[config.mk]
export PLATFORM = ihp-sg13g2
export DESIGN_NAME = freq_div_ctrl
export DESIGN_NICKNAME = d
export VERILOG_FILES = /design/src/rtl/freq_div_ctrl.sv
export SDC_FILE = /design/constraint.sdc
export NUM_CORES = 1
export LEC_CHECK = 0
export ABC_AREA = 1
export BUFFER_PORTS_ARGS = -buffer_cell sg13g2_buf_2
export CORE_MARGIN = 20
export CORE_UTILIZATION = 59
export CTS_CLUSTER_DIAMETER = 50
export DETAILED_ROUTE_END_ITERATION = 8
export PLACE_DENSITY = 0.86
export SLEW_MARGIN = 5
export SYNTH_ARGS = -nofsm -noshare
export SYNTH_HDL_FRONTEND = slang
export SYNTH_SLANG_ARGS = --single-unit
[constraint.sdc]
create_clock -name CLK_in -period 2.54 [get_ports CLK_in]
set_input_delay 0.508 -clock CLK_in [delete_from_list [all_inputs] [get_ports CLK_in]]
set_output_delay 0.508 -clock CLK_in [all_outputs]
set_load 0.005 [all_outputs]
[src/rtl/freq_div_ctrl.sv]
// Fractional clock-enable generator: emits M enable pulses per N input cycles,
// with a shadowed retune that switches ratio only on a pulse boundary.
module freq_div_ctrl #(
  parameter int unsigned WIDTH = 8
) (
  input  logic             CLK_in,
  input  logic             RST,
  input  logic             EN,
  input  logic             CFG_valid,
  input  logic [WIDTH-1:0] CFG_div_in,
  input  logic [WIDTH-1:0] CFG_div_out,
  output logic             CFG_ready,
  output logic             CFG_err,
  output logic             CLK_en,
  output logic [WIDTH-1:0] CUR_div_in,
  output logic [WIDTH-1:0] CUR_div_out,
  output logic             STAT_pend
);

  typedef enum logic [1:0] {
    IDLE = 2'd0,
    RUN  = 2'd1,
    PEND = 2'd2
  } state_t;

  state_t           state;
  logic [WIDTH-1:0] acc;
  logic [WIDTH-1:0] shd_in;
  logic [WIDTH-1:0] shd_out;

  logic [WIDTH:0]   sum;
  logic             hit;
  logic             xfer;
  logic             legal;
  logic [WIDTH-1:0] acc_nxt;

  // One extra bit on the sum so acc + M never wraps before the compare.
  assign sum     = {1'b0, acc} + {1'b0, CUR_div_out};
  assign hit     = (sum >= {1'b0, CUR_div_in});
  assign acc_nxt = hit ? WIDTH'(sum - {1'b0, CUR_div_in}) : WIDTH'(sum);

  assign CFG_ready = (state != PEND);
  assign xfer      = CFG_valid && CFG_ready;
  assign legal     = (CFG_div_out != '0) && (CFG_div_in != '0) &&
                     (CFG_div_in >= CFG_div_out);

  always_ff @(posedge CLK_in) begin
    if (RST) begin
      state       <= IDLE;
      acc         <= '0;
      shd_in      <= '0;
      shd_out     <= '0;
      CUR_div_in  <= '0;
      CUR_div_out <= '0;
      CLK_en      <= 1'b0;
      CFG_err     <= 1'b0;
      STAT_pend   <= 1'b0;
    end else begin
      CFG_err <= xfer && !legal;
      case (state)
        IDLE: begin
          CLK_en <= 1'b0;
          if (xfer && legal) begin
            CUR_div_in  <= CFG_div_in;
            CUR_div_out <= CFG_div_out;
            acc         <= '0;
            state       <= RUN;
          end
        end

        RUN: begin
          if (EN) begin
            CLK_en <= hit;
            acc    <= acc_nxt;
          end else begin
            CLK_en <= 1'b0;
          end
          // Accepted retune waits in the shadow until the next pulse.
          if (xfer && legal) begin
            shd_in    <= CFG_div_in;
            shd_out   <= CFG_div_out;
            STAT_pend <= 1'b1;
            state     <= PEND;
          end
        end

        PEND: begin
          if (EN) begin
            CLK_en <= hit;
            if (hit) begin
              CUR_div_in  <= shd_in;
              CUR_div_out <= shd_out;
              acc         <= '0;
              STAT_pend   <= 1'b0;
              state       <= RUN;
            end else begin
              acc <= acc_nxt;
            end
          end else begin
            CLK_en <= 1'b0;
          end
        end

        default: begin
          CLK_en <= 1'b0;
          state  <= IDLE;
        end
      endcase
    end
  end

endmodule

==> qor.txt, run 1 <==
ANT nets after route: 0
DRT Metal2 WL: 5.21 mm
Total GRT Usage: 8.10%
TritonCTS clock tree: built
DRT iter0 DRCs: 209
Initial antenna violation count: 0
Min-delay worst type: flip-flop to flip-flop
Row count: 24
Worst setup EP type: flip-flop
# fillers: 439
First-pass GRT wire length: 16.8 mm
Placed cells: 515
RSZ-0062 raised after global routing: false
Cell variety after synth: 25
Worst endpoint required time: 2.65 ns
Clock-pin slew on the worst setup and hold paths: 0.05 ns
Worst Skew: 0.00551 ns
Max-fanout violation count: 0
Port buffer count: 39
Via count: 2,931
Dpl hpwl: 8.32 mm
Largest net degree at the start of global routing: 9
Most used DFF post-synth: dfrbpq_1
H-tree depth: 3
Die width: 136 um
CTS sink count: 45
Synth Register Bits: 45
Most common cell after layout, fill and taps aside: nand2_1
Drt first pass iters: 4
# hold bufs at CTS: 0
Root buffer cell: buf_4
PwrDens: 286 nW/um^2
Final WL: 10.2 mm
Num CTS Buffers: 9
Crit Path Max Fanout: 6
Mapped cell area: 5410 um^2
Max-Cap Viols: 0
Vias per inst: 5.54
Mapped Cells: 423
Crit path time final: 2.26 ns
Final non-filler cell total: 529
Measured slew at the worst slew-check pin: 0.354 ns
Slew HR: 85.9%
WP data arrival: 2.37 ns
DR WL/cell: 19.2 um
Nets: 548
Fin crit share: 88.9%
Share of cells above drive strength 1: 15.5%
Number of global-route vias before repair: 2,918
WHS: 0.307 ns
Slew Limit Fails: 0
Later-pin clock latency in the skew report: 0.23 ns
Final setup viols: 0
IO Pins: 40
GP Congestion: 0.526
Peak supply drop: 2.85 mV
Seq/Total Area, Yosys: 40.8%
Pleak: 0.178 uW
Residual DRC: 0
N_diodes: 0
CTS Buffer Depth: 2
Die H: 136 um
CP Class: flip-flop to flip-flop
Metal4 WL post-DR: 529 um
GRT overflow: 0
Synth Area per Inst: 12.8 um^2
Top Layer Used: Metal4
Metal3 WL: 4.42 mm
Setup TNS: 0 ns
Max Freq: 0.443 GHz
Synthesis Warnings: 1
Most frequent cells in the layout: nand2_1 (65), inv_1 (54), a21oi_1 (53)
Area Overhead vs Synth: 16.1%
Final hold vios: 0
Die area: 18,400 um^2
Initial core utilization: 62.4%
Core area: 8670 um^2
Tap Count: 0
CP Launch Type: flip-flop
Reg area: 2200 um^2
Outcome: finished, final reports clean
Area taken by multi-input logic gates: 2760 um^2
## cell type report
class	count	share of cell area, %
clock inverters	3	0.260
repair buffers	67	8.88
tie cells	45	5.20
clock buffers	9	2.08
multi-input cells	309	44.0
flip-flops and latches	45	35.1
inverters	51	4.42
## worst paths after layout
path / slack [ns] / cells after the start / start / endpoint
setup / recovery: 0.28 / 24 / CUR_div_out[0]$_SDFFE_PP0P_ / CUR_div_in[0]$_SDFFE_PP0P_
hold / removal: 0.31 / 2 / STAT_pend$_SDFFE_PP0P_ / STAT_pend$_SDFFE_PP0P_
setup reg to reg: 0.28 / 24 / CUR_div_out[0]$_SDFFE_PP0P_ / CUR_div_in[0]$_SDFFE_PP0P_
hold reg to reg: 0.31 / 2 / STAT_pend$_SDFFE_PP0P_ / STAT_pend$_SDFFE_PP0P_
## cells in the mapped netlist (6+ instances only)
library cell	instances	area share, %
a21oi_1	53	8.9
buf_1	12	1.6
dfrbpq_1	45	41
inv_1	51	5.1
nand2_1	65	8.7
nand2_2	34	6.8
nand2b_1	6	1.0
nand3_1	33	5.5
nor2_1	35	4.7
nor2b_1	17	2.9
o21ai_1	36	6.0
xor2_1	7	1.9
## worst max-delay path, cell delays in order (launching register included)
cell and delay [ns]:
dfrbpq_1 0.23, nand2_2 0.10, o21ai_1 0.19, nand2_2 0.11, nand2_2 0.05, nand2_2 0.09, nand2_2 0.05, nand2_2 0.06
nand2_2 0.05, nand2_1 0.10, nand2_2 0.06, nand2_1 0.07, nand2_2 0.05, nand2_1 0.07, nand2_2 0.05, nand2_2 0.05
nand2_2 0.04, nand2_2 0.06, nand2_2 0.06, nand3_1 0.16, buf_1 0.14, buf_1 0.13, nand3_1 0.06, nand2_1 0.06
nor2b_1 0.07
## logic make-up (layout without fill, tap and decap cells)
family / Yosys count / after routing / share of synthesized area (%)
AOI/OAI and AO/OA: 96 / 96 / 16.4
xor gates and xnor gates: 10 / 10 / 2.69
buffers and inverters: 68 / 130 / 7.96
DFF: 45 / 45 / 40.8
other: 1 / 45 / 0.134
and+or+nand+nor: 203 / 203 / 32.0
## layer usage
metal	vias to the layer above	global-route usage [%]
Metal5	-	0
Metal4	0	0
Metal3	80	12.8
Metal2	1279	20.5
Metal1	1572	-
## metrics by stage
step / area [um^2] / utilization, % / setup WS [ns] / total power [uW]
2_1_floorplan: 5720 / - / 0.643 / 1390
3_3_place_gp: 6110 / 70.6 / 0.430 / 1490
3_5_place_dp: 6110 / 70.6 / 0.263 / 1510
4_1_cts: 6260 / 72.3 / 0.259 / 1800
5_1_grt: 6280 / 72.4 / 0.0521 / 1890
6_report: 6280 / 72.4 / 0.282 / 1790
## what timing repair did
item | CTS | global route
endpoints found under the setup margin | 0 | 2
resized for setup | 0 | 0
setup buffers | 0 | 2
## report_power, final
part	total (uW)	switching [uW]	internal, uW
Clock	290	156	134
Combinational	435	270	165
Sequential	1070	32.2	1040
Total	1790	458	1330
## registers in the layout, indices dropped and copies added (netlist names)
name and count:
shd_in 8, CUR_div_out 8, CFG_err 1, acc 8
STAT_pend 1, CUR_div_in 8, shd_out 8, state 2
CLK_en 1
(Power assumes the default switching activity.)
==> run 2, diff against run 1 <==
--- a/config.mk
+++ b/config.mk
@@ -5,13 +5,12 @@
 export SDC_FILE = /design/constraint.sdc
 export NUM_CORES = 1
 export LEC_CHECK = 0
-export ABC_AREA = 1
 export BUFFER_PORTS_ARGS = -buffer_cell sg13g2_buf_2
 export CORE_MARGIN = 20
-export CORE_UTILIZATION = 59
+export CORE_UTILIZATION = 61
 export CTS_CLUSTER_DIAMETER = 50
 export DETAILED_ROUTE_END_ITERATION = 8
-export PLACE_DENSITY = 0.86
+export PLACE_DENSITY = 0.87
 export SLEW_MARGIN = 5
 export SYNTH_ARGS = -nofsm -noshare
 export SYNTH_HDL_FRONTEND = slang
==> run 2 against run 1 <==
  * Global-route usage is 0.37 points higher
  * Critical path depth is 11 lower
  * Clock-buffer cell count stayed put
==> qor.txt, run 2 <==
Mux cell area share after synthesis: 8.97%
Mapped cell area: 6640 um^2
Outcome: finished, final reports clean
Measured slew at the worst slew-check pin: 0.339 ns
Seq/Total Area, Yosys: 33.2%
Largest net degree at the start of global routing: 9
Via count: 3,528
Slew Limit Fails: 0
Most frequent cells in the layout: tiehi (45), buf_2 (45), dfrbpq_1 (43)
Worst setup EP type: flip-flop
Simple-gate share of the synthesized area: 31.7%
Drt first pass iters: 4
Placed cells: 545
Count leader, synth: dfrbpq_1
Largest family of logic cells by synthesized area: simple AND/OR/NAND/NOR gates
Worst endpoint required time: 2.65 ns
Ranking of synthesized cells by area: dfrbpq_1 (33%), mux2_1 (6.6%), nor2b_1 (5.3%)
Post-route cell area: 7330 um^2
CTS Buffer Depth: 2
Die area: 20,800 um^2
WP data arrival: 2.51 ns
Most used DFF post-synth: dfrbpq_1
Num CTS Buffers: 9
Max-fanout violation count: 0
Nets: 586
GP Congestion: 0.494
Cell variety after synth: 37
Row count: 26
N_diodes: 0
Dpl hpwl: 10.3 mm
Top cells by count, synth: dfrbpq_1 (45), nand2_1 (42), nor2b_1 (39)
Slew HR: 86.5%
Final WL: 13.1 mm
CTS sink count: 45
# hold bufs at CTS: 0
Final non-filler cell total: 567
Core area: 10,200 um^2
DRT iter0 DRCs: 323
Compound-Gate Fraction of Synth Area: 11.9%
Pleak: 0.215 uW
CP max stage delay: 0.26 ns
Tap Count: 0
Pint: 1340 uW
Peak supply drop: 2.31 mV
Comb power frac: 24.5%
Synth area leader: dfrbpq_1
First-pass GRT wire length: 21.0 mm
TritonCTS clock tree: built
H-tree depth: 3
GRT overflow: 0
Top Family by Delay on Critical Path: compound AO/OA/AOI/OAI gates
Crit Path Max Fanout: 7
Root buffer cell: buf_4
IO Pins: 40
Min-delay worst type: flip-flop to flip-flop
Synthesis Warnings: 1
Initial core utilization: 65.1%
ANT nets after route: 0
XOR/XNOR Fraction of Synth Area: 4.38%
Final setup viols: 0
Post-DP Area: 7070 um^2
Initial antenna violation count: 0
Die width: 144 um
Die H: 144 um
Number of global-route vias before repair: 3,427
Vias per inst: 6.22
Max Freq: 0.417 GHz
Synth Area per Inst: 14.6 um^2
Post-synth top area share: 33.2%
Fin crit share: 94.4%
Sw Pwr: 445 uW
FF-to-FF setup slack: 0.14 ns
Sequential cell fraction of total power: 58.9%
Area Overhead vs Synth: 10.4%
Max-Cap Viols: 0
CP Class: flip-flop to flip-flop
Number of buffers and inverters on the critical path: 2
Clock-pin slew on the worst setup and hold paths: 0.05 ns
Slowest CP cell: dfrbpq_1
Residual DRC: 0
Mapped Cells: 456
Clk pwr share: 16.6%
Worst Skew: 0.00439 ns
Port buffer count: 39
Total GRT Usage: 8.47%
Later-pin clock latency in the skew report: 0.23 ns
# fillers: 493
Crit path time final: 2.40 ns
Share of cells above drive strength 1: 13.1%
Setup TNS: 0 ns
Synth Register Bits: 45
CP Launch Type: flip-flop
Switching Fraction: 24.9%
Final hold vios: 0
DR WL/cell: 23.1 um
Critical path, cell by cell: xnor2_1 -> and4_1 -> nor2_2 -> a221oi_1 -> buf_2 -> a221oi_1 -> o21ai_1 -> a21o_2 -> nand4_1 -> and3_1 -> a21oi_2 -> buf_2 -> mux2_2
PwrDens: 244 nW/um^2
==> run 2: cell count changes in the layout (fill, tap and decap cells not counted), moves of 12 or more <==
cell	previous run	this run
buf_1	28	42
nand4_1	1	20
a21oi_1	53	28
nand3_1	33	9
o21ai_1	36	22
inv_1	54	20
nand2_2	34	1
mux2_1	0	24
nand2_1	65	42
nand2b_1	6	31
a221oi_1	1	15
nor2b_1	17	39
and2_1	3	15
==> run 2: per-stage QoR <==
stage | hold slack [ns] | utilization (%) | setup WS (ns) | total power (uW)
after floorplan | 0.290 | - | 0.274 | 1410
after global placement | 0.333 | 69.3 | 0.129 | 1460
after detailed placement | 0.334 | 69.3 | -0.0328 | 1480
after CTS | 0.347 | 70.9 | 0.0510 | 1780
after global routing | 0.368 | 71.9 | -0.0168 | 1860
final | 0.339 | 71.9 | 0.143 | 1790
==> run 2: final timing paths <==
kind,start,end,cells past startpoint
max reg2reg,CUR_div_out[2]$_SDFFE_PP0P_,CUR_div_out[7]$_SDFFE_PP0P_,13
min reg2reg,STAT_pend$_SDFFE_PP0P_,STAT_pend$_SDFFE_PP0P_,2
min,STAT_pend$_SDFFE_PP0P_,STAT_pend$_SDFFE_PP0P_,2
max,CUR_div_out[2]$_SDFFE_PP0P_,CUR_div_out[7]$_SDFFE_PP0P_,13
==> run 2: worst min-delay path, stage by stage, from the launching register on <==
cell      delay (ns)
dfrbpq_1        0.19
inv_1           0.04
a221oi_1        0.08
==> run 2: kinds of logic (layout without fill, tap and decap cells) <==
kind of cell | after synthesis | in the layout
buffers and inverters | 51 | 118
other | 1 | 45
DFF | 45 | 45
muxes | 32 | 32
xor gates and xnor gates | 20 | 20
and+or+nand+nor | 232 | 232
AOI/OAI and AO/OA | 75 | 75
==> run 2: timing repair <==
| item | 4_1_cts | 5_1_grt |
|---|---|---|
| gates cloned | 0 | 0 |
| endpoints found under the setup margin | 16 | 26 |
| gates resized for setup | 0 | 8 |
| pin swaps | 1 | 8 |
| setup buffers | 2 | 8 |
==> run 2: metal layers <==
metal   GRT usage (%)  vias up  routed length (um)
Metal3           12.2      162                5400
Metal4          0.526        2                 914
Metal1              -     1788                   -
Metal5              0        -                   4
Metal2           22.5     1576                6760
==> run 2: cell type report <==
| class | count | area [um^2] | share of cell area [%] |
|---|---|---|---|
| clock inverters | 3 | 16.3 | 0.223 |
| multi-input cells | 359 | 3810 | 52.0 |
| tie cells | 45 | 327 | 4.46 |
| clock buffers | 9 | 131 | 1.78 |
| repair buffers | 89 | 742 | 10.1 |
| inverters | 17 | 92.5 | 1.26 |
| flip-flops and latches | 45 | 2210 | 30.1 |
==> run 2: power groups by stage <==
stage	clock, uW	combinational [uW]	sequential (uW)
after floorplan	0	368	1050
after global placement	0	397	1060
after detailed placement	0	412	1060
after CTS	307	419	1050
after global routing	329	477	1060
final	297	439	1050
==> run 3, diff against run 2 <==
--- a/config.mk
+++ b/config.mk
@@ -10,6 +10,7 @@
 export CORE_UTILIZATION = 61
 export CTS_CLUSTER_DIAMETER = 50
 export DETAILED_ROUTE_END_ITERATION = 8
+export MAX_ROUTING_LAYER = Metal4
 export PLACE_DENSITY = 0.87
 export SLEW_MARGIN = 5
 export SYNTH_ARGS = -nofsm -noshare
==> run 3 against run 2 <==
  * The flow now finishes with violations (negative setup slack)
  * Largest cell class unchanged
  * Fmax decreased by 5.8%
  * Clock-buffer cell count unchanged
  * Clock skew increased by 0.0014 ns
  * Critical endpoint is now CLK_en$_SDFF_PP0_
  * Non-clock buffer count increased by 4
  * Wire length increased by 0.60%
  * Die area unchanged
  * Critical path type unchanged
  * Cell count increased by 0.71%
  * Sequential share of layout area decreased by 0.17 points
  * Global-route usage increased by 3.3 points
  * Critical path depth increased by 3
  * Hold slack got worse by 0.00083 ns
==> qor.txt, run 3 (synthesis results as in run 2) <==
Outcome: complete, but fails checks
Failing checks: negative setup slack
Number of global-route vias before repair: 3,465
Core area: 10,200 um^2
CP Launch Type: flip-flop
WP data arrival: 2.66 ns
Root buffer cell: buf_4
Row count: 26
Vias per inst: 6.14
Share of cells above drive strength 1: 13.0%
Measured slew at the worst slew-check pin: 0.350 ns
DR WL/cell: 23.0 um
# hold bufs at CTS: 0
Worst Skew: 0.00582 ns
ANT nets after route: 0
GRT overflow: 0
R2r startpoint: acc[1]$_SDFFE_PP0P_
Post-route cell area: 7360 um^2
Fin crit share: 100%
Cell mode on critical path: buf_2
Critical path, cell by cell: nand3_1 -> buf_1 -> nand4_1 -> a22oi_1 -> buf_1 -> mux2_2 -> nand2_1 -> nand2_1 -> a22oi_1 -> buf_2 -> o21ai_1 -> a221oi_1 -> buf_2 -> buf_2 -> and3_1 -> and2_1
Number of buffers and inverters on the critical path: 5
Clock-pin slew on the worst setup and hold paths: 0.05 ns
Largest net degree at the start of global routing: 9
Via count: 3,505
Metal4 WL post-DR: 997 um
Peak supply drop: 2.30 mV
Worst hold start: STAT_pend$_SDFFE_PP0P_
Final non-filler cell total: 571
Crit path time final: 2.54 ns
Pleak: 0.213 uW
Setup TNS: -0.00358 ns
Top Family by Delay on Critical Path: simple AND/OR/NAND/NOR gates
Area Overhead vs Synth: 10.9%
Nets: 590
Later-pin clock latency in the skew report: 0.23 ns
H-tree depth: 3
DRT iter0 DRCs: 351
GP Congestion: 0.609
Hold EP: STAT_pend$_SDFFE_PP0P_
Metal3 WL: 5.40 mm
TritonCTS clock tree: built
CP max stage delay: 0.25 ns
Die H: 144 um
Residual DRC: 0
CTS Buffer Depth: 2
Initial core utilization: 65.1%
Die width: 144 um
Final WL: 13.2 mm
Min-delay worst type: flip-flop to flip-flop
Slowest CP cell: dfrbpq_1
CP Class: flip-flop to flip-flop
Num CTS Buffers: 9
Max Freq: 0.393 GHz
Worst setup EP type: flip-flop
IO Pins: 40
Die area: 20,800 um^2
Most common cell after layout, fill and taps aside: buf_2
Dpl hpwl: 10.3 mm
Max-Cap Viols: 0
First-pass GRT wire length: 21.0 mm
Drt first pass iters: 4
R2R Path End: CLK_en$_SDFF_PP0_
Post-DP Area: 7070 um^2
Initial antenna violation count: 0
N_diodes: 0
Final hold vios: 0
Max-fanout violation count: 0
Crit Path Max Fanout: 8
FF-to-FF path depth: 16
Final setup viols: 1
Final core utilization: 72.2%
Slew HR: 86.0%
Worst endpoint required time: 2.65 ns
Final setup margin: -0.00358 ns
CTS sink count: 45
Tap Count: 0
Hold depth: 2
Placed cells: 545
DRT Metal2 WL: 6.76 mm
Total chip power: 1800 uW
Port buffer count: 39
Total GRT Usage: 11.8%
Slew Limit Fails: 0
FF-to-FF setup slack: -0.004 ns
Most frequent cells in the layout: buf_2 (47), dfrbpq_1 (45), tiehi (45)
PwrDens: 244 nW/um^2
## run 3: cell count changes in the layout (fill, tap and decap cells not counted), sizes merged
cell	previous run	this run
buf	98	102
## run 3: per-stage QoR
stage	worst slack (ns)	hold WS, ns
floorplan	0.274	0.290
global route	-0.146	0.368
finish	-0.00358	0.338
detailed placement	-0.0328	0.334
CTS	0.0510	0.347
global placement	0.129	0.333
## run 3: worst max-delay path by stage
stage,startpoint,end,slack (ns),depth (start not counted)
after floorplan,acc[1]$_SDFFE_PP0P_,CUR_div_in[0]$_SDFFE_PP0P_,0.27,15
after global placement,acc[0]$_SDFFE_PP0P_,CUR_div_out[3]$_SDFFE_PP0P_,0.13,12
after detailed placement,acc[0]$_SDFFE_PP0P_,CUR_div_out[3]$_SDFFE_PP0P_,-0.03,12
after CTS,acc[0]$_SDFFE_PP0P_,acc[2]$_SDFFE_PP0P_,0.05,13
after global routing,acc[1]$_SDFFE_PP0P_,CLK_en$_SDFF_PP0_,-0.15,16
final,acc[1]$_SDFFE_PP0P_,CLK_en$_SDFF_PP0_,-0.004,16
## run 3: tightest hold or removal path, stage by stage (launching register included)
cell      delay (ns)
dfrbpq_1        0.19
inv_1           0.03
a221oi_1        0.08
## run 3: power breakdown
group          switching [uW]  internal (uW)
clock network             163            134
logic                     247            201
registers                39.2           1010
total                     449           1350
## run 3: routing by layer
layer,global-route usage [%],vias up,share of wire [%]
Metal1,-,1795,-
Metal5,-,-,0
Metal3,12.2,152,41
Metal2,22.4,1558,51
Metal4,0.723,0,7.6
## run 3: final cells by class
cell class / instances / area [um^2]
timing repair buffer: 93 / 775
sequential: 45 / 2200
inverter: 17 / 92.5
fill: 494 / 2830
clock buffer: 9 / 131
multi-input combinational: 359 / 3810
clock inverter: 3 / 16.3
tie: 45 / 327
## run 3: timing repair
action | 4_1_cts | 5_1_grt
setup buffers | 2 | 12
gates resized for setup | 0 | 6
pin swaps | 1 | 7
endpoints found under the setup margin | 16 | 26
